**config.mk**
```make
export PLATFORM = asap7
export DESIGN_NAME = id_ex_skid_reg_flat
export DESIGN_NICKNAME = d
export VERILOG_FILES = /design/src/rtl/id_ex_skid_reg_if.sv /design/src/rtl/id_ex_skid_reg.sv /design/src/flat_wrapper.sv
export SDC_FILE = /design/constraint.sdc
export NUM_CORES = 1
export LEC_CHECK = 0
export ABC_AREA = 1
export BUFFER_PORTS_ARGS = -buffer_cell BUFx3_ASAP7_75t_R
export CORE_ASPECT_RATIO = 0.6
export CORE_MARGIN = 2
export CORE_UTILIZATION = 36
export CORNER = TC
export DETAILED_ROUTE_END_ITERATION = 12
export GPL_TIMING_DRIVEN = 0
export REMOVE_ABC_BUFFERS = 1
export SETUP_SLACK_MARGIN = 20.0
export SKIP_LAST_GASP = 1
export SLEW_MARGIN = 20
export SYNTH_ARGS = -nofsm -noshare
export SYNTH_HDL_FRONTEND = slang
export SYNTH_SLANG_ARGS = --single-unit
```
**constraint.sdc**
```tcl
# times in ps, capacitances in fF
create_clock -name clk -period 1700 [get_ports clk]
set_clock_uncertainty 5 [all_clocks]
set_input_delay 170 -clock clk [delete_from_list [all_inputs] [get_ports clk]]
set_output_delay 170 -clock clk [all_outputs]
set_load 1 [all_outputs]
```
**src/rtl/id_ex_skid_reg_if.sv**
```systemverilog
`default_nettype none
// ============================================================================
// Module   : id_ex_skid_reg_if
// Purpose  : Decode-side and EX-side valid/ready bundle for the ID->EX stage.
// Revision : 1.0
// ============================================================================
interface id_ex_skid_reg_if #(
  parameter int DATA_WIDTH    = 32,
  parameter int OPCODE_LENGTH = 5,
  parameter int REG_ADDR_W    = 5
);
  logic                     in_valid;
  logic                     in_ready;
  logic [DATA_WIDTH-1:0]    in_rs1;
  logic [DATA_WIDTH-1:0]    in_rs2;
  logic [OPCODE_LENGTH-1:0] in_opcode;
  logic [REG_ADDR_W-1:0]    in_rd_addr;
  logic [DATA_WIDTH-1:0]    in_pc;

  logic                     out_valid;
  logic                     out_ready;
  logic [DATA_WIDTH-1:0]    out_rs1;
  logic [DATA_WIDTH-1:0]    out_rs2;
  logic [OPCODE_LENGTH-1:0] out_opcode;
  logic [REG_ADDR_W-1:0]    out_rd_addr;
  logic [DATA_WIDTH-1:0]    out_pc;

  // Environment view: drives decode side and the EX ready.
  modport master (
    output in_valid, in_rs1, in_rs2, in_opcode, in_rd_addr, in_pc,
    input  in_ready,
    input  out_valid, out_rs1, out_rs2, out_opcode, out_rd_addr, out_pc,
    output out_ready
  );

  // Stage view.
  modport slave (
    input  in_valid, in_rs1, in_rs2, in_opcode, in_rd_addr, in_pc,
    output in_ready,
    output out_valid, out_rs1, out_rs2, out_opcode, out_rd_addr, out_pc,
    input  out_ready
  );
endinterface
`default_nettype wire

```
**src/rtl/id_ex_skid_reg.sv**
```systemverilog
`default_nettype none
// ============================================================================
// Module   : id_ex_skid_reg
// Purpose  : ID->EX pipeline register with 2-entry skid buffer and flush.
//            Optional bubble counter enabled by `define ID_EX_BUBBLE_CNT_EN.
// Revision : 1.0
// ============================================================================
module id_ex_skid_reg #(
  parameter int DATA_WIDTH    = 32,
  parameter int OPCODE_LENGTH = 5,
  parameter int REG_ADDR_W    = 5
) (
  input  logic            clk,
  input  logic            rst,
  input  logic            flush,
  id_ex_skid_reg_if.slave bus
`ifdef ID_EX_BUBBLE_CNT_EN
  ,
  output logic [15:0]     bubble_cnt
`endif
);

  typedef enum logic [1:0] {
    ST_EMPTY = 2'd0,
    ST_FULL  = 2'd1,
    ST_SKID  = 2'd2
  } state_e;

  typedef struct packed {
    logic [DATA_WIDTH-1:0]    rs1;
    logic [DATA_WIDTH-1:0]    rs2;
    logic [OPCODE_LENGTH-1:0] opcode;
    logic [REG_ADDR_W-1:0]    rd_addr;
    logic [DATA_WIDTH-1:0]    pc;
  } payload_t;

  state_e   state_q, state_d;
  payload_t main_q, main_d;
  payload_t skid_q, skid_d;

  payload_t w_in_payload;
  logic     w_out_valid;
  logic     w_in_ready;
  logic     w_in_fire;
  logic     w_out_fire;

  assign w_in_payload = '{rs1:     bus.in_rs1,
                          rs2:     bus.in_rs2,
                          opcode:  bus.in_opcode,
                          rd_addr: bus.in_rd_addr,
                          pc:      bus.in_pc};

  // Both handshake flags decode straight from the state register.
  assign w_out_valid = (state_q != ST_EMPTY);
  assign w_in_ready  = (state_q != ST_SKID);
  assign w_in_fire   = bus.in_valid & w_in_ready;
  assign w_out_fire  = w_out_valid & bus.out_ready;

  always_comb begin
    state_d = state_q;
    main_d  = main_q;
    skid_d  = skid_q;

    if (flush) begin
      state_d = ST_EMPTY;
      main_d  = '0;
      skid_d  = '0;
    end else begin
      case (state_q)
        ST_EMPTY: begin
          if (w_in_fire) begin
            main_d  = w_in_payload;
            state_d = ST_FULL;
          end
        end
        ST_FULL: begin
          if (w_in_fire && w_out_fire) begin
            main_d = w_in_payload;
          end else if (w_in_fire) begin
            skid_d  = w_in_payload;
            state_d = ST_SKID;
          end else if (w_out_fire) begin
            // Zeroed main makes an empty stage look like a NOP to the ALU.
            main_d  = '0;
            state_d = ST_EMPTY;
          end
        end
        ST_SKID: begin
          if (w_out_fire) begin
            main_d  = skid_q;
            skid_d  = '0;
            state_d = ST_FULL;
          end
        end
        default: begin
          state_d = ST_EMPTY;
          main_d  = '0;
          skid_d  = '0;
        end
      endcase
    end
  end

  always_ff @(posedge clk or posedge rst) begin
    if (rst) begin
      state_q <= ST_EMPTY;
      main_q  <= '0;
      skid_q  <= '0;
    end else begin
      state_q <= state_d;
      main_q  <= main_d;
      skid_q  <= skid_d;
    end
  end

  assign bus.in_ready    = w_in_ready;
  assign bus.out_valid   = w_out_valid;
  assign bus.out_rs1     = main_q.rs1;
  assign bus.out_rs2     = main_q.rs2;
  assign bus.out_opcode  = main_q.opcode;
  assign bus.out_rd_addr = main_q.rd_addr;
  assign bus.out_pc      = main_q.pc;

`ifdef ID_EX_BUBBLE_CNT_EN
  logic [15:0] bubble_q, bubble_d;

  // Counts cycles where EX was ready but had nothing to execute; saturating.
  always_comb begin
    bubble_d = bubble_q;
    if (bus.out_ready && !w_out_valid && !flush && (bubble_q != 16'hFFFF)) begin
      bubble_d = bubble_q + 16'd1;
    end
  end

  always_ff @(posedge clk or posedge rst) begin
    if (rst) begin
      bubble_q <= 16'd0;
    end else begin
      bubble_q <= bubble_d;
    end
  end

  assign bubble_cnt = bubble_q;
`endif

endmodule
`default_nettype wire

```
**src/flat_wrapper.sv**
```systemverilog
// flat-port wrapper written by rule: the top's interface ports become plain ports
module id_ex_skid_reg_flat 
#(
  parameter int DATA_WIDTH    = 32,
  parameter int OPCODE_LENGTH = 5,
  parameter int REG_ADDR_W    = 5
)
  (clk, rst, flush, bus_in_valid, bus_in_rs1, bus_in_rs2, bus_in_opcode, bus_in_rd_addr, bus_in_pc, bus_in_ready, bus_out_valid, bus_out_rs1, bus_out_rs2, bus_out_opcode, bus_out_rd_addr, bus_out_pc, bus_out_ready);
  id_ex_skid_reg_if #(.DATA_WIDTH(DATA_WIDTH), .OPCODE_LENGTH(OPCODE_LENGTH), .REG_ADDR_W(REG_ADDR_W)) bus_i ();
  input  logic clk;
  input  logic rst;
  input  logic flush;
  input wire logic [$bits(bus_i.in_valid)-1:0] bus_in_valid;
  input wire logic [$bits(bus_i.in_rs1)-1:0] bus_in_rs1;
  input wire logic [$bits(bus_i.in_rs2)-1:0] bus_in_rs2;
  input wire logic [$bits(bus_i.in_opcode)-1:0] bus_in_opcode;
  input wire logic [$bits(bus_i.in_rd_addr)-1:0] bus_in_rd_addr;
  input wire logic [$bits(bus_i.in_pc)-1:0] bus_in_pc;
  output wire logic [$bits(bus_i.in_ready)-1:0] bus_in_ready;
  output wire logic [$bits(bus_i.out_valid)-1:0] bus_out_valid;
  output wire logic [$bits(bus_i.out_rs1)-1:0] bus_out_rs1;
  output wire logic [$bits(bus_i.out_rs2)-1:0] bus_out_rs2;
  output wire logic [$bits(bus_i.out_opcode)-1:0] bus_out_opcode;
  output wire logic [$bits(bus_i.out_rd_addr)-1:0] bus_out_rd_addr;
  output wire logic [$bits(bus_i.out_pc)-1:0] bus_out_pc;
  input wire logic [$bits(bus_i.out_ready)-1:0] bus_out_ready;
  assign bus_i.in_valid = bus_in_valid;
  assign bus_i.in_rs1 = bus_in_rs1;
  assign bus_i.in_rs2 = bus_in_rs2;
  assign bus_i.in_opcode = bus_in_opcode;
  assign bus_i.in_rd_addr = bus_in_rd_addr;
  assign bus_i.in_pc = bus_in_pc;
  assign bus_in_ready = bus_i.in_ready;
  assign bus_out_valid = bus_i.out_valid;
  assign bus_out_rs1 = bus_i.out_rs1;
  assign bus_out_rs2 = bus_i.out_rs2;
  assign bus_out_opcode = bus_i.out_opcode;
  assign bus_out_rd_addr = bus_i.out_rd_addr;
  assign bus_out_pc = bus_i.out_pc;
  assign bus_i.out_ready = bus_out_ready;
  id_ex_skid_reg #(.DATA_WIDTH(DATA_WIDTH), .OPCODE_LENGTH(OPCODE_LENGTH), .REG_ADDR_W(REG_ADDR_W)) u_core (.clk(clk), .rst(rst), .flush(flush), .bus(bus_i));
endmodule
```
**asap7_excerpts/config.mk**
```make
# Some lines of asap7/config.mk
# The design's config.mk overrides what is set with ?=.
export DONT_USE_CELLS          = *x1p*_ASAP7* *xp*_ASAP7*
export DONT_USE_CELLS          += SDF* ICG*
export IO_PLACER_H             ?= M4
export IO_PLACER_V             ?= M5
export MIN_ROUTING_LAYER       ?= M2
export MIN_CLK_ROUTING_LAYER   ?= M4
export MAX_ROUTING_LAYER       ?= M7
```
**asap7_excerpts/tech.lef**
```lef
# Some lines of asap7/lef/asap7_tech_1x_201209.lef
LAYER M2
  TYPE ROUTING ;
  DIRECTION HORIZONTAL ;
  WIDTH 0.018 ;
  PITCH 0.045 0.036 ;
END M2
LAYER M3
  TYPE ROUTING ;
  DIRECTION VERTICAL ;
  PITCH 0.036 ;
  WIDTH 0.018 ;
END M3
LAYER M4
  TYPE ROUTING ;
  DIRECTION HORIZONTAL ;
  PITCH 0.048 ;
  WIDTH 0.024 ;
END M4
LAYER M5
  TYPE ROUTING ;
  DIRECTION VERTICAL ;
  PITCH 0.048 ;
  WIDTH 0.024 ;
END M5
LAYER M6
  TYPE ROUTING ;
  DIRECTION HORIZONTAL ;
  PITCH 0.064 ;
  WIDTH 0.032 ;
END M6
LAYER M7
  TYPE ROUTING ;
  DIRECTION VERTICAL ;
  PITCH 0.064 ;
  WIDTH 0.032 ;
  TYPE ROUTING ;
  DIRECTION VERTICAL ;
END M7
# Some lines of asap7/lef/asap7sc7p5t_28_R_1x_220121a.lef
SITE asap7sc7p5t
  CLASS CORE ;
  SIZE 0.054 BY 0.270 ;
END asap7sc7p5t
```
**asap7_excerpts/setRC.tcl**
```tcl
# Some lines of asap7/setRC.tcl
# kohm/um and fF/um, for estimates until the routed wires are extracted.
set_layer_rc -layer M2 -resistance 4.62311E-02 -capacitance 1.84542E-01
set_layer_rc -layer M3 -resistance 3.63251E-02 -capacitance 1.53955E-01
set_layer_rc -layer M4 -resistance 2.03083E-02 -capacitance 1.89434E-01
set_layer_rc -layer M5 -resistance 1.93005E-02 -capacitance 1.71593E-01
set_layer_rc -layer M6 -resistance 1.18619E-02 -capacitance 1.76146E-01
set_layer_rc -layer M7 -resistance 1.25311E-02 -capacitance 1.47030E-01
set_wire_rc -signal -resistance 3.23151E-02 -capacitance 1.73323E-01
set_wire_rc -clock -resistance 5.13971E-02 -capacitance 1.44549E-01
```
**asap7_excerpts/cells.lib**
```liberty
/* Excerpt of the cell library that the flow read, with its values unchanged. It holds, for a
   selection of cell families, the type with the most instances after synthesis (run 1). It also
   covers part of the worst setup path after layout (run 1). Delay tables are given for some arcs of
   that path. Units and nominal conditions, the same in each file, are given once. Other cells,
   attributes and tables are omitted. */
/* asap7/lib/NLDM/asap7sc7p5t_AO_RVT_TT_nldm_211120.lib.gz */
library (asap7sc7p5t_AO_RVT_TT_nldm_211120) {
  delay_model : table_lookup;
  capacitive_load_unit (1,ff);
  leakage_power_unit : "1pW";
  time_unit : "1ps";
  voltage_unit : "1V";
  input_threshold_pct_fall : 50;
  input_threshold_pct_rise : 50;
  nom_temperature : 25;
  nom_voltage : 0.7;
  output_threshold_pct_fall : 50;
  output_threshold_pct_rise : 50;
  slew_lower_threshold_pct_fall : 10;
  slew_lower_threshold_pct_rise : 10;
  slew_upper_threshold_pct_fall : 90;
  slew_upper_threshold_pct_rise : 90;
  operating_conditions (PVT_0P7V_25C) {
    process : 1;
    temperature : 25;
    voltage : 0.7;
  }
  cell (AOI21x1_ASAP7_75t_R) {
    area : 0.11664;
    leakage_power () {
      value : 126.959;
    }
    pin (Y) {
      direction : output;
      function : "(!A1 * !B) + (!A2 * !B)";
    }
    pin (A1) {
      direction : input;
      capacitance : 1.11252;
    }
    pin (A2) {
      direction : input;
      capacitance : 0.963289;
    }
    pin (B) {
      direction : input;
      capacitance : 1.13437;
    }
  }
}
/* asap7/lib/NLDM/asap7sc7p5t_INVBUF_RVT_TT_nldm_220122.lib.gz */
library (asap7sc7p5t_INVBUF_RVT_TT_nldm_211120) {
  lu_table_template (delay_template_7x7_x1) {
    variable_1 : input_net_transition;
    variable_2 : total_output_net_capacitance;
  }
  cell (INVx1_ASAP7_75t_R) {
    area : 0.04374;
    leakage_power () {
      value : 51.1588;
    }
    pin (Y) {
      direction : output;
      function : "!A";
    }
    pin (A) {
      direction : input;
      capacitance : 0.619928;
    }
  }
  cell (INVx8_ASAP7_75t_R) {
    area : 0.1458;
    pin (Y) {
      direction : output;
      function : "!A";
      timing () {
        related_pin : "A";
        timing_sense : negative_unate;
        timing_type : combinational;
        cell_rise (delay_template_7x7_x1) {
          index_1 ("5, 10, 20, 40, 80, 160, 320");
          index_2 ("5.76, 11.52, 23.04, 46.08, 92.16, 184.32, 368.64");
          values ( \
            "6.83401, 9.82916, 15.739, 27.4187, 50.779, 97.5092, 190.94", \
            "8.65449, 11.6337, 17.5289, 29.3128, 52.6011, 99.2426, 192.692", \
            "11.387, 15.2391, 21.3323, 32.9357, 56.2573, 102.809, 196.288", \
            "15.2626, 20.4394, 28.3252, 40.4051, 63.6199, 110.227, 203.79", \
            "20.4107, 27.5609, 38.6323, 54.6143, 78.9494, 125.383, 219.343", \
            "27.4588, 37.3841, 52.7271, 74.8009, 106.972, 155.687, 248.742", \
            "37.3499, 50.9931, 71.4533, 102.503, 146.996, 211.451, 308.87" \
          );
        }
      }
    }
    pin (A) {
      direction : input;
      capacitance : 4.61057;
    }
  }
}
/* asap7/lib/NLDM/asap7sc7p5t_SEQ_RVT_TT_nldm_220123.lib */
library (asap7sc7p5t_SEQ_RVT_TT_nldm_220123) {
  cell (DFFASRHQNx1_ASAP7_75t_R) {
    area : 0.37908;
    leakage_power () {
      value : 288.555;
    }
    pin (QN) {
      direction : output;
      function : "IQN";
    }
    pin (CLK) {
      direction : input;
      capacitance : 0.462899;
    }
    pin (D) {
      direction : input;
      capacitance : 0.561679;
    }
    pin (RESETN) {
      direction : input;
      capacitance : 0.73979;
    }
    pin (SETN) {
      direction : input;
      capacitance : 1.07945;
    }
    ff (IQN,IQNN) {
      clear : "!SETN";
      clocked_on : "CLK";
      next_state : "!D";
      preset : "!RESETN";
    }
  }
}
/* asap7/lib/NLDM/asap7sc7p5t_SIMPLE_RVT_TT_nldm_211120.lib.gz */
library (asap7sc7p5t_SIMPLE_RVT_TT_nldm_211120) {
  lu_table_template (delay_template_7x7_x1) {
    variable_1 : input_net_transition;
    variable_2 : total_output_net_capacitance;
  }
  cell (NAND2x1_ASAP7_75t_R) {
    area : 0.08748;
    leakage_power () {
      value : 91.2355;
    }
    pin (Y) {
      direction : output;
      function : "(!A) + (!B)";
    }
    pin (A) {
      direction : input;
      capacitance : 0.990183;
    }
    pin (B) {
      direction : input;
      capacitance : 0.990331;
    }
  }
  cell (NOR2x1_ASAP7_75t_R) {
    area : 0.08748;
    pin (Y) {
      direction : output;
      function : "(!A * !B)";
      timing () {
        related_pin : "A";
        timing_sense : negative_unate;
        timing_type : combinational;
        cell_rise (delay_template_7x7_x1) {
          index_1 ("5, 10, 20, 40, 80, 160, 320");
          index_2 ("0.72, 1.44, 2.88, 5.76, 11.52, 23.04, 46.08");
          values ( \
            "9.49606, 12.3667, 18.0219, 29.2492, 51.6506, 96.4158, 185.878", \
            "11.0345, 13.9278, 19.6124, 30.8605, 53.2708, 98.0424, 187.542", \
            "13.4771, 16.6966, 22.4117, 33.688, 56.1423, 100.93, 190.424", \
            "16.7342, 20.6124, 27.3509, 39.1046, 61.6119, 106.296, 196.011", \
            "20.8504, 25.9927, 34.468, 48.3573, 72.3288, 116.989, 206.751", \
            "25.2769, 32.434, 43.7216, 61.7229, 90.5384, 138.6, 228.136", \
            "29.8446, 39.6717, 55.2448, 79.5158, 115.908, 174.668, 271.132" \
          );
        }
      }
    }
    pin (A) {
      direction : input;
      capacitance : 1.00136;
    }
    pin (B) {
      direction : input;
      capacitance : 1.01718;
    }
  }
}
```
# Cells and area after synthesis (run 1), for the excerpt's cell types
# lib_cell count total_area_um2
set synth_cell_usage {}
lappend synth_cell_usage {INVx1 325 14.216}
lappend synth_cell_usage {NAND2x1 216 18.896}
lappend synth_cell_usage {DFFASRHQNx1 214 81.123}
lappend synth_cell_usage {AOI21x1 214 24.961}
lappend synth_cell_usage {NOR2x1 110 9.623}
lappend synth_cell_usage {{types not in the excerpt (16)} 455 53.304}
lappend synth_cell_usage {{all cells} 1534 202.123}

# Cell delays on the worst setup path of the routed design (run 1)
# Loads are pin plus wire capacitance. Wire resistance can move a delay away from a plain table lookup.
dict set report layout_path_start {
  kind {register to register}
  launch_clk_at_ps 82.8
}
# lib_cell arc edges wire_delay_in_ps input_slew_ps load_fF arc_delay_ps out_arrival_ps
set layout_path_arcs {}
lappend layout_path_arcs {DFFASRHQNx1 {CLK -> QN} {rise -> fall} 0.0 16.9 7.57 91.3 174.1}
lappend layout_path_arcs {INVx8 {A -> Y} {fall -> rise} 0.3 70.4 52.92 40.6 215.0}
lappend layout_path_arcs {BUFx24 {A -> Y} {rise -> rise} 4.8 85.6 58.20 47.1 266.9}
lappend layout_path_arcs {NAND2x2 {B -> Y} {rise -> fall} 3.2 35.6 18.33 39.6 309.8}
lappend layout_path_arcs {BUFx12f {A -> Y} {fall -> fall} 2.8 75.3 20.28 37.2 349.8}
lappend layout_path_arcs {NOR2x1 {A -> Y} {fall -> rise} 4.6 27.2 1.83 19.7 374.1}
lappend layout_path_arcs {INVx1 {A -> Y} {rise -> fall} 0.0 22.5 2.27 16.8 390.9}
lappend layout_path_arcs {NAND3x1 {C -> Y} {fall -> rise} 0.2 20.6 7.85 47.9 439.1}
lappend layout_path_arcs {BUFx6f {A -> Y} {rise -> rise} 0.3 84.3 7.94 35.7 475.2}
lappend layout_path_arcs {BUFx6f {A -> Y} {rise -> rise} 0.6 18.9 10.44 24.4 500.2}
lappend layout_path_arcs {BUFx6f {A -> Y} {rise -> rise} 2.3 22.1 11.15 25.7 528.2}
lappend layout_path_arcs {BUFx6f {A -> Y} {rise -> rise} 2.3 23.1 10.74 25.9 556.5}
lappend layout_path_arcs {BUFx6f {A -> Y} {rise -> rise} 1.2 21.8 10.75 25.1 582.8}
lappend layout_path_arcs {BUFx6f {A -> Y} {rise -> rise} 2.6 23.2 11.07 26.2 611.6}
lappend layout_path_arcs {BUFx6f {A -> Y} {rise -> rise} 0.7 22.0 11.20 26.0 638.3}
lappend layout_path_arcs {BUFx6f {A -> Y} {rise -> rise} 1.5 22.4 9.14 24.7 664.5}
lappend layout_path_arcs {NAND2x1 {B -> Y} {rise -> fall} 1.0 19.0 1.30 12.2 677.8}
lappend layout_path_arcs {OAI21x1 {B -> Y} {fall -> rise} 0.1 14.0 0.62 8.3 686.2}
dict set report layout_path_end {
  t_arrival_ps 686.2
  required_ps 1759.0
  setup_slack_ps 1072.8
}

==> results of run 1 <==
[registers in the layout (all words and copies together) (netlist names)]
register and flops:
u_core.bus.out_pc 32, u_core.bus.out_rd_addr 5, u_core.skid_q 106, u_core.bus.out_rs2 32
u_core.bus.out_rs1 32, u_core.bus.out_opcode 5, u_core.state_q 2
[kinds of logic (layout without fill, tap and decap cells)]
| logic type | count (synthesis) | after routing | synth area share (%) |
|---|---|---|---|
| other | 1 | 214 | 0.0216 |
| AOI/OAI and AO/OA | 430 | 430 | 24.8 |
| and+or+nand+nor | 444 | 444 | 23.3 |
| buffers and inverters | 445 | 664 | 11.7 |
| DFF | 214 | 214 | 40.1 |
[area by class of cell]
| cell class | instances | area, um^2 |
|---|---|---|
| Sequential cell | 214 | 81.1 |
| Clock buffer | 22 | 5.25 |
| Clock inverter | 2 | 0.190 |
| Fill cell | 2757 | 300 |
| Multi-Input combinational cell | 874 | 97.3 |
| Tie cell | 214 | 9.36 |
| Timing Repair Buffer | 313 | 39.5 |
| Tap cell | 168 | 4.90 |
| Inverter | 327 | 14.6 |
[metal layers]
| layer | up-vias | wire, um | track usage (%) |
|---|---|---|---|
| M4 | 171 | 453 | 2.89 |
| M2 | 7853 | 1880 | 17.0 |
| M3 | 636 | 2230 | 14.5 |
| M7 | - | 0 | 0 |
| M6 | 0 | 0 | 0 |
| M5 | 0 | 210 | 1.81 |
| M1 | 5342 | - | - |
[power groups by stage]
stage                     logic [mW]  clock network (mW)  registers [mW]
after floorplan                0.127                   0           0.158
after global placement         0.175                   0           0.159
after detailed placement       0.166                   0           0.158
after CTS                      0.167               0.123           0.155
after global routing           0.174               0.128           0.156
final                          0.164               0.120           0.155
[per-stage QoR]
step	power (mW)	worst slack (ps)	setup TNS (ps)	hold slack [ps]	utilization (%)
5_1_grt	0.458	1041	0	68.2	45.7
3_3_place_gp	0.334	-1583	-190411	66.6	41.0
4_1_cts	0.445	1066	0	66.6	45.7
2_1_floorplan	0.284	-477	-50792	65.2	-
6_report	0.440	1073	0	65.9	45.7
3_5_place_dp	0.324	1052	0	66.5	44.7
[Yosys cell counts (all sizes together)]
cell and count:
OAI21 214, AOI21 214, BUF 118, NAND3 4, AND3 1, NOR2 110
DFFASRHQN 214, NOR3 108, INV 327, AND2 2, OA21 1, OR5 1
NAND2 218, AO21 1, TIEHI 1
[worst paths after layout]
check | startpoint | endpoint | slack [ps]
worst max-delay path | u_core.state_q[1]$_DFFE_PP0P_ | u_core.bus.out_rd_addr[1]$_DFFE_PP0P_ | 1073
worst max register to register | u_core.state_q[1]$_DFFE_PP0P_ | u_core.bus.out_rd_addr[1]$_DFFE_PP0P_ | 1073
worst min register to register | u_core.bus.out_pc[12]$_DFFE_PP0P_ | u_core.bus.out_pc[12]$_DFFE_PP0P_ | 66
worst min-delay path | u_core.bus.out_pc[12]$_DFFE_PP0P_ | u_core.bus.out_pc[12]$_DFFE_PP0P_ | 66
max in group asynchronous | rst | u_core.bus.out_pc[26]$_DFFE_PP0P_ | 1437
min in group asynchronous | rst | u_core.bus.out_rs1[19]$_DFFE_PP0P_ | 103
[worst min-delay path, stage by stage, from the launching register on]
cell and delay [ps]:
DFFASRHQNx1 52, INVx1 11, NAND2x1 14, OAI21x1 8
==> summary.md, run 1 <==
| Metric | Value |
|---|---|
| Status | `completed` |
| Clock power share | `27.4%` |
| Crit. End Element | `register` |
| Hold Vio Cnt, Final | `0` |
| Max-slew headroom | `54.4%` |
| Switching pwr | `0.165 mW` |
| Worst path max stage delay | `91 ps` |
| Top Ports | `219` |
| Fmax | `1590 MHz` |
| Ant diodes | `0` |
| WP data required | `1759 ps` |
| Syn-to-layout area delta | `24.8%` |
| Critical path fanouts, max | `38` |
| Nets | `2069` |
| Hpwl dp | `3.55 mm` |
| VDD IR-drop max | `0.000811 V` |
| Chip width | `34.6 um` |
| WS Path Type | `reg2reg` |
| Vias in the first global route | `13141` |
| Post-layout min period | `627 ps` |
| Die Y | `22.4 um` |
| Most used cell along the critical path | `BUFx6f` |
| Worst path cell trace | `INVx8, BUFx24, NAND2x2, BUFx12f, NOR2x1, INVx1, NAND3x1, BUFx6f, BUFx6f, BUFx6f, BUFx6f, BUFx6f, BUFx6f, BUFx6f, BUFx6f, NAND2x1, OAI21x1` |
| Clk root buf | `BUFx8` |
| Max stage delay cell, worst path | `DFFASRHQNx1` |
| Final setup vio count | `0` |
| DP Area | `247 um^2` |
| Via Count | `14002` |
| Arrival @ worst endpoint | `686 ps` |
| Number of DRC markers in iteration 0 | `167` |
| Yosys top cell by area | `DFFASRHQNx1` |
| Vias per cell | `6.56` |
| Most common cell after layout, fill and taps aside | `INVx1` |
| CTS tree | `done` |
| Max_cap viols | `0` |
| Input/output buffers | `218` |
| Gate power share | `37.3%` |
| Most frequent cells in the layout | `324 x INVx1, 218 x BUFx3, 216 x NAND2x1` |
| Final Max Slew Viols | `0` |
| DR DRC count | `0` |
| Avg Cell Area, Syn | `0.132 um^2` |
| First-pass GRT wire length | `7.43 mm` |
| Fin area | `252 um^2` |
| Row Count | `67` |
| Crit-path leading delay family | `buffers and inverters` |
| Number of buffers created by CTS | `14` |
| Cell Count, Final, Fillers Out | `2134` |
| Drt pass-1 iters | `4` |
| Setup Buffers After CTS | `0` |
| H-tree depth | `1` |
| All-Layer GR Usage | `7.41%` |
| Share of the synthesized area in the top cell type | `40.1%` |
| Die ar. | `773 um^2` |
| Share of layout cells above drive strength 1 | `17.6%` |
| Sequential power share | `35.3%` |
| Avg WL per Cell | `2.24 um` |
| Synth Instances | `1534` |
| Lkg Pwr | `192 nW` |
| Type of the most critical hold path | `reg2reg` |
| Internal Power | `0.275 mW` |
| Sink Count | `214` |
| Clock Latency Late Sink | `83 ps` |
| Critical path depth | `17` |
| Synth area leaders | `DFFASRHQNx1 40%, AOI21x1 12%, OAI21x1 12%` |
| Synth Warn # | `1` |
| Routed Wire Length | `4.78 mm` |
| Reg2reg path depth | `17` |
| Final period utilization | `36.9%` |
| Largest net degree at the start of global routing | `49` |
| Starting Density | `36.6%` |
| Buf+Inv Stages, Crit Path | `12` |
| Synthesized flop and latch total | `214` |
| RSZ-0062 raised after global routing | `false` |
| Net Sw Frac | `37.5%` |
| Worst-path clk slew | `17 ps` |
| CTS hold repair buffers | `0` |
| Worst-Margin Slew | `146 ps` |
| Maximum clock insertion buffer count | `3` |
| Distinct cells, synth | `21` |
| Final ANT Viol Nets | `0` |
| Synthesized cell area | `202 um^2` |
| Core outline area | `552 um^2` |
| Pwr/cell area | `1740 mW/mm^2` |
| RePlAce Congestion | `0.535` |
| Worst setup SP type | `register` |
| PostCTS Resize Cnt | `0` |
| GR Overflow Total | `0` |
| Sequential share of the synthesized area | `40.1%` |
| Placed Cells | `2110` |
| Hold-critical path depth | `3` |
No activity file was read; power rests on OpenSTA's default activity.
==> run 2: changes to the inputs <==
==> constraint.sdc (replaced) <==
# times in ps, capacitances in fF
create_clock -name clk -period 610 [get_ports clk]
set_clock_uncertainty 5 [all_clocks]
set_input_delay 61 -clock clk [delete_from_list [all_inputs] [get_ports clk]]
set_output_delay 61 -clock clk [all_outputs]
set_load 1 [all_outputs]
==> summary.md, run 2 (synthesized netlist as in run 1, its figures left out) <==
| Metric | Value |
|---|---|
| Final hold slack | `9.65 ps (-56.3 ps)` |
| H-tree depth | `1 (unchanged)` |
| Most used cell along the critical path | `BUFx6f` |
| DR DRC count | `0 (unchanged)` |
| Syn-to-layout area delta | `29.1%` |
| Worst-path clk slew | `18 ps (about the same)` |
| Input/output buffers | `218 (unchanged)` |
| Type of the most critical hold path | `in2reg` |
| All-Layer GR Usage | `7.53% (+0.12 points)` |
| GR Overflow Total | `0 (unchanged)` |
| Most frequent cells in the layout | `324 x INVx1, 225 x BUFx3, 216 x NAND2x1` |
| Wire length on M4 | `410 um (-9.5%)` |
| DR WL M3 | `2.35 mm (+5.2%)` |
| Placed Cells | `2110 (unchanged)` |
| Worst setup SP type | `register` |
| Most common cell after layout, fill and taps aside | `INVx1` |
| First-pass GRT wire length | `7.62 mm (+2.6%)` |
| Worst-Margin Slew | `158 ps (+12.6 ps)` |
| Final design utilization | `47.3% (+1.6 points)` |
| Final setup vio count | `0 (unchanged)` |
| Drt pass-1 iters | `4 (unchanged)` |
| Vias in the first global route | `13776 (+4.8%)` |
| Row Count | `67 (unchanged)` |
| WP data required | `669 ps (-1090 ps)` |
| Routed Wire Length | `4.86 mm (+1.7%)` |
| CTS tree | `done` |
| Setup TNS | `0 ps (unchanged)` |
| Number of buffers created by CTS | `14 (unchanged)` |
| Hold Vio Cnt, Final | `0 (unchanged)` |
| Max-slew headroom | `50.5% (-3.9 points)` |
| Via Count | `14562 (+4.0%)` |
| Fmax | `1840 MHz (+15%)` |
| Critical path fanouts, max | `38 (unchanged)` |
| Chip width | `34.6 um (unchanged)` |
| Top Ports | `219 (unchanged)` |
| Die Y | `22.4 um (unchanged)` |
| M2 WL | `1.93 mm (+2.6%)` |
| Max reg flops | `106 (unchanged)` |
| # fillers | `2763 (+0.22%)` |
| Cell Count, Final, Fillers Out | `2250 (+5.4%)` |
| Core outline area | `552 um^2 (unchanged)` |
| Die ar. | `773 um^2 (unchanged)` |
| Vias per cell | `6.47 (-1.4%)` |
| Post-layout min period | `545 ps (-82.5 ps)` |
| Final period utilization | `89.3% (+52 points)` |
| Final Max Slew Viols | `0 (unchanged)` |
| Nets | `2185 (+5.6%)` |
| Avg WL per Cell | `2.16 um (-3.5%)` |
| Worst path cell trace | `BUFx3, INVx8, BUFx24, NAND2x2, BUFx12f, NOR2x1, INVx1, NAND3x2, BUFx6f, BUFx6f, BUFx6f, BUFx6f, BUFx6f, BUFx6f, BUFx6f, BUFx6f, NAND2x1, OAI21x1` |
| Worst path max stage delay | `56 ps (-36 ps)` |
| VDD IR-drop max | `0.00235 V (+190%)` |
| Sink Count | `214 (unchanged)` |
| Arrival @ worst endpoint | `604 ps (-83 ps)` |
| Pwr/cell area | `4750 mW/mm^2 (+170%)` |
| Pre-CTS setup slack | `-23.2 ps (-1075 ps)` |
| Number of DRC markers in iteration 0 | `176 (+5.4%)` |
| Clock Latency Late Sink | `83 ps (about the same)` |
| Hpwl dp | `3.55 mm (unchanged)` |
| Largest net degree at the start of global routing | `49 (unchanged)` |
| Crit. End Element | `register` |
| Worst setup margin | `65.3 ps (-1008 ps)` |
| WS Path Type | `reg2reg` |
| Status | `completed` |
| Clk root buf | `BUFx8` |
| Starting Density | `36.6% (unchanged)` |
| RSZ-0062 raised after global routing | `false` |
| Most flops, register | `u_core.skid_q` |
| RePlAce Congestion | `0.535 (unchanged)` |
| Lkg Pwr | `201 nW (+4.7%)` |
| Max_cap viols | `0 (unchanged)` |
| Max stage delay cell, worst path | `DFFASRHQNx1` |
| Ant diodes | `0 (unchanged)` |
| Maximum clock insertion buffer count | `3 (unchanged)` |
| Share of layout cells above drive strength 1 | `22.2% (+4.6 points)` |
| Final ANT Viol Nets | `0 (unchanged)` |
## run 2: cell types whose count changed in the layout (fill, tap and decap cells not counted), sizes merged
cell	before	now
BUF	335	450
INV	329	330
## run 2: metal layers
| metal | up-vias | part of all wire, % | track usage [%] |
|---|---|---|---|
| M1 | 5573 | - | - |
| M2 | 8180 | 40 | 17.5 |
| M3 | 650 | 48 | 15.3 |
| M4 | 159 | 8.4 | 2.37 |
| M5 | 0 | 3.5 | 1.43 |
| M6 | 0 | 0 | 0 |
| M7 | - | 0 | 0 |
## run 2: final cells by class
class,instances,area (um^2),share of cell area [%]
tie,214,9.36,3.59
timing repair buffer,428,48.0,18.4
clock inverter,2,0.190,0.0727
sequential,214,81.1,31.1
inverter,327,14.6,5.58
clock buffer,22,5.25,2.01
tap,168,4.90,1.88
multi-input combinational,874,97.4,37.3
timing repair inverter,1,0.0875,0.0335
## run 2: final timing paths
check	from	endpoint	slack (ps)	cells past startpoint
hold / removal	bus_in_rs2[15]	u_core.skid_q[57]$_DFFE_PP0P_	10	4
hold reg to reg	u_core.bus.out_pc[4]$_DFFE_PP0P_	u_core.bus.out_pc[4]$_DFFE_PP0P_	66	3
setup / recovery	u_core.state_q[1]$_DFFE_PP0P_	u_core.bus.out_rd_addr[1]$_DFFE_PP0P_	65	18
setup reg to reg	u_core.state_q[1]$_DFFE_PP0P_	u_core.bus.out_rd_addr[1]$_DFFE_PP0P_	65	18
max in group asynchronous	rst	u_core.bus.out_pc[26]$_DFFE_PP0P_	438	5
min in group asynchronous	rst	u_core.bus.out_pc[12]$_DFFE_PP0P_	12	3
## run 2: where the power goes
group	switching (mW)	leakage (nW)	internal [mW]
clock	0.156	8.21	0.179
combinational	0.273	158	0.199
sequential	0.0346	34.6	0.397
## run 2: per-stage QoR
| step | cell area [um^2] | total power [mW] |
|---|---|---|
| CTS | 260 | 1.25 |
| floorplan | 202 | 0.792 |
| global route | 261 | 1.29 |
| finish | 261 | 1.24 |
| detailed placement | 247 | 0.902 |
| global placement | 226 | 0.930 |
## run 2: critical path, delay by kind of cell (launching register included)
kind | cells | cell delay (ps)
AO/OA/AOI/OAI | 1 | 8
buffers and inverters | 13 | 343
flip-flops | 1 | 56
AND/OR/NAND/NOR | 4 | 91
## run 2: repair_timing
item,CTS,global route
hold buffers,108,0
pin swaps,1,0
gates cloned,1,0
setup buffers,2,5
gates resized for setup,1,0
endpoints found under the hold margin,146,0
setup endpoints to repair,47,33
==> run 3: changes to the inputs <==
--- a/config.mk
+++ b/config.mk
@@ -11,6 +11,7 @@
 export CORE_MARGIN = 2
 export CORE_UTILIZATION = 36
 export CORNER = TC
+export CTS_BUF_LIST = BUFx4_ASAP7_75t_R
 export DETAILED_ROUTE_END_ITERATION = 12
 export GPL_TIMING_DRIVEN = 0
 export REMOVE_ABC_BUFFERS = 1
==> summary.md, run 3 (synthesized netlist as in run 1, its figures left out) <==
| Metric | Value |
|---|---|
| Syn-to-layout area delta | `33.7%` |
| Vias per cell | `6.35 (-1.9%)` |
| Worst setup SP type | `register` |
| Number of buffers created by CTS | `40 (+26)` |
| Input/output buffers | `218 (unchanged)` |
| Maximum clock insertion buffer count | `3 (unchanged)` |
| Via Count | `15259 (+4.8%)` |
| Gate power share | `38.2% (about the same)` |
| Most frequent cells in the layout | `324 x INVx1, 225 x BUFx3, 218 x BUFx2` |
| Switching pwr | `0.474 mW (+2.2%)` |
| DR DRC count | `0 (unchanged)` |
| Max-slew headroom | `54.7% (+4.2 points)` |
| Chip width | `34.6 um (unchanged)` |
| CTS tree | `done` |
| Setup TNS | `0 ps (unchanged)` |
| Share of layout cells above drive strength 1 | `27.6% (+5.4 points)` |
| Clk root buf | `BUFx4` |
| Hpwl dp | `3.55 mm (unchanged)` |
| Top Ports | `219 (unchanged)` |
| All-Layer GR Usage | `7.86% (+0.33 points)` |
| Routed Wire Length | `5.00 mm (+3.0%)` |
| Ant diodes | `0 (unchanged)` |
| Storage cell area | `81.1 um^2 (unchanged)` |
| Number of DRC markers in iteration 0 | `210 (+19%)` |
| DP Area | `247 um^2 (unchanged)` |
| WS Path Type | `reg2reg` |
| Clock Latency Late Sink | `96 ps (+13 ps)` |
| Worst-path clk slew | `19 ps (about the same)` |
| Net Sw Frac | `37.5% (about the same)` |
| Final period utilization | `89.5% (+0.17 points)` |
| Drt pass-1 iters | `4 (unchanged)` |
| Vias in the first global route | `14656 (+6.4%)` |
| Final Max Slew Viols | `0 (unchanged)` |
| Row Count | `67 (unchanged)` |
| Pwr/cell area | `4680 mW/mm^2 (-1.4%)` |
| Final ANT Viol Nets | `0 (unchanged)` |
| Lkg Pwr | `208 nW (+3.6%)` |
| Post-layout min period | `546 ps (+1.01 ps)` |
| RePlAce Congestion | `0.535 (unchanged)` |
| Most common cell after layout, fill and taps aside | `INVx1` |
| First-pass GRT wire length | `7.92 mm (+4.0%)` |
| Critical path fanouts, max | `38 (unchanged)` |
| Max reg flops | `106 (unchanged)` |
| Area of the multi-input gates | `97.4 um^2 (unchanged)` |
| Most flops, register | `u_core.skid_q` |
| VDD IR-drop max | `0.00120 V (-49%)` |
| Clock power share | `27.7% (+0.6 points)` |
| Sequential power share | `34.1% (-0.8 points)` |
| Largest net degree at the start of global routing | `49 (unchanged)` |
| Type of the most critical hold path | `in2reg` |
| Final setup vio count | `0 (unchanged)` |
| Core outline area | `552 um^2 (unchanged)` |
| Hold Vio Cnt, Final | `0 (unchanged)` |
| Arrival @ worst endpoint | `618 ps (+14 ps)` |
| RSZ-0062 raised after global routing | `false` |
| Die Y | `22.4 um (unchanged)` |
| Avg WL per Cell | `2.08 um (-3.6%)` |
| Fmax | `1830 MHz (-0.19%)` |
| Nets | `2321 (+6.2%)` |
| Internal Power | `0.791 mW (+2.0%)` |
| Starting Density | `36.6% (unchanged)` |
| GR Overflow Total | `0 (unchanged)` |
| Max_cap viols | `0 (unchanged)` |
| Status | `completed` |
| H-tree depth | `2 (+1)` |
| Worst-Margin Slew | `145 ps (-13.5 ps)` |
| Final hold slack | `13.6 ps (+3.99 ps)` |
| Fin area | `270 um^2 (+3.6%)` |
| WP data required | `682 ps (+13 ps)` |
| Sink Count | `214 (unchanged)` |
| # fillers | `2804 (+1.5%)` |
| Crit. End Element | `register` |
| Die ar. | `773 um^2 (unchanged)` |
[run 3: worst max-delay path, stage by stage, from the launching register on]
cell and delay, ps:
DFFASRHQNx1 56, BUFx3 27, INVx8 18, BUFx24 37
NAND2x2 23, BUFx12f 32, NOR2x1 19, INVx1 21
NAND3x2 36, BUFx6f 30, BUFx6f 24, BUFx6f 26
BUFx6f 26, BUFx6f 25, BUFx6f 26, BUFx6f 26
BUFx6f 25, NAND2x1 13, OAI21x1 9
[run 3: repair_timing]
| item | CTS | global route |
|---|---|---|
| gates resized for setup | 1 | 0 |
| endpoints found under the setup margin | 46 | 27 |
| gates cloned | 1 | 0 |
| hold endpoints to repair | 201 | 1 |
| pin swaps | 1 | 0 |
| setup buffers | 2 | 5 |
| hold buffers | 216 | 2 |
[run 3: area by class of cell]
| cell class | instances | area share [%] |
|---|---|---|
| multi-input combinational | 874 | 36.0 |
| sequential | 214 | 30.0 |
| timing repair buffer | 538 | 20.7 |
| inverter | 327 | 5.38 |
| tie | 214 | 3.46 |
| clock buffer | 64 | 2.42 |
| tap | 168 | 1.81 |
| clock inverter | 4 | 0.0863 |
| timing repair inverter | 1 | 0.0324 |
[run 3: per-layer routing]
layer	vias up	track usage (%)	wire [um]
M1	5863	-	-
M3	762	15.7	2390
M5	0	1.89	197
M7	-	0	0
M4	217	2.84	490
M2	8417	17.9	1930
M6	0	0	0
[run 3: worst paths after layout]
| kind | from | endpoint | slack (ps) | cells past startpoint |
|---|---|---|---|---|
| worst max-delay path | u_core.state_q[1]$_DFFE_PP0P_ | u_core.bus.out_rs1[17]$_DFFE_PP0P_ | 64 | 18 |
| worst max register to register | u_core.state_q[1]$_DFFE_PP0P_ | u_core.bus.out_rs1[17]$_DFFE_PP0P_ | 64 | 18 |
| min in group asynchronous | rst | u_core.bus.out_rs1[19]$_DFFE_PP0P_ | 15 | 4 |
| worst min-delay path | bus_in_rs1[25] | u_core.skid_q[99]$_DFFE_PP0P_ | 14 | 5 |
| max in group asynchronous | rst | u_core.skid_q[75]$_DFFE_PP0P_ | 425 | 6 |
| worst min register to register | u_core.skid_q[16]$_DFFE_PP0P_ | u_core.skid_q[16]$_DFFE_PP0P_ | 66 | 3 |
[run 3: per-stage QoR]
stage               setup slack [ps]  total power, mW  std cells  utilization, %
global route                    38.6             1.32       2404            49.0
CTS                             22.9             1.28       2397            48.9
global placement               -2564            0.930       2015            41.0
finish                          64.3             1.26       2404            49.0
floorplan                      -1458            0.792       1629               -
detailed placement             -23.2            0.902       2110            44.7
[run 3: power groups by stage]
stage               Sequential [mW]  Combinational [mW]  Clock, mW
floorplan                     0.439               0.353          0
global placement              0.443               0.487          0
detailed placement            0.440               0.462          0
CTS                           0.432               0.489      0.356
global route                  0.435               0.512      0.374
finish                        0.431               0.484      0.350
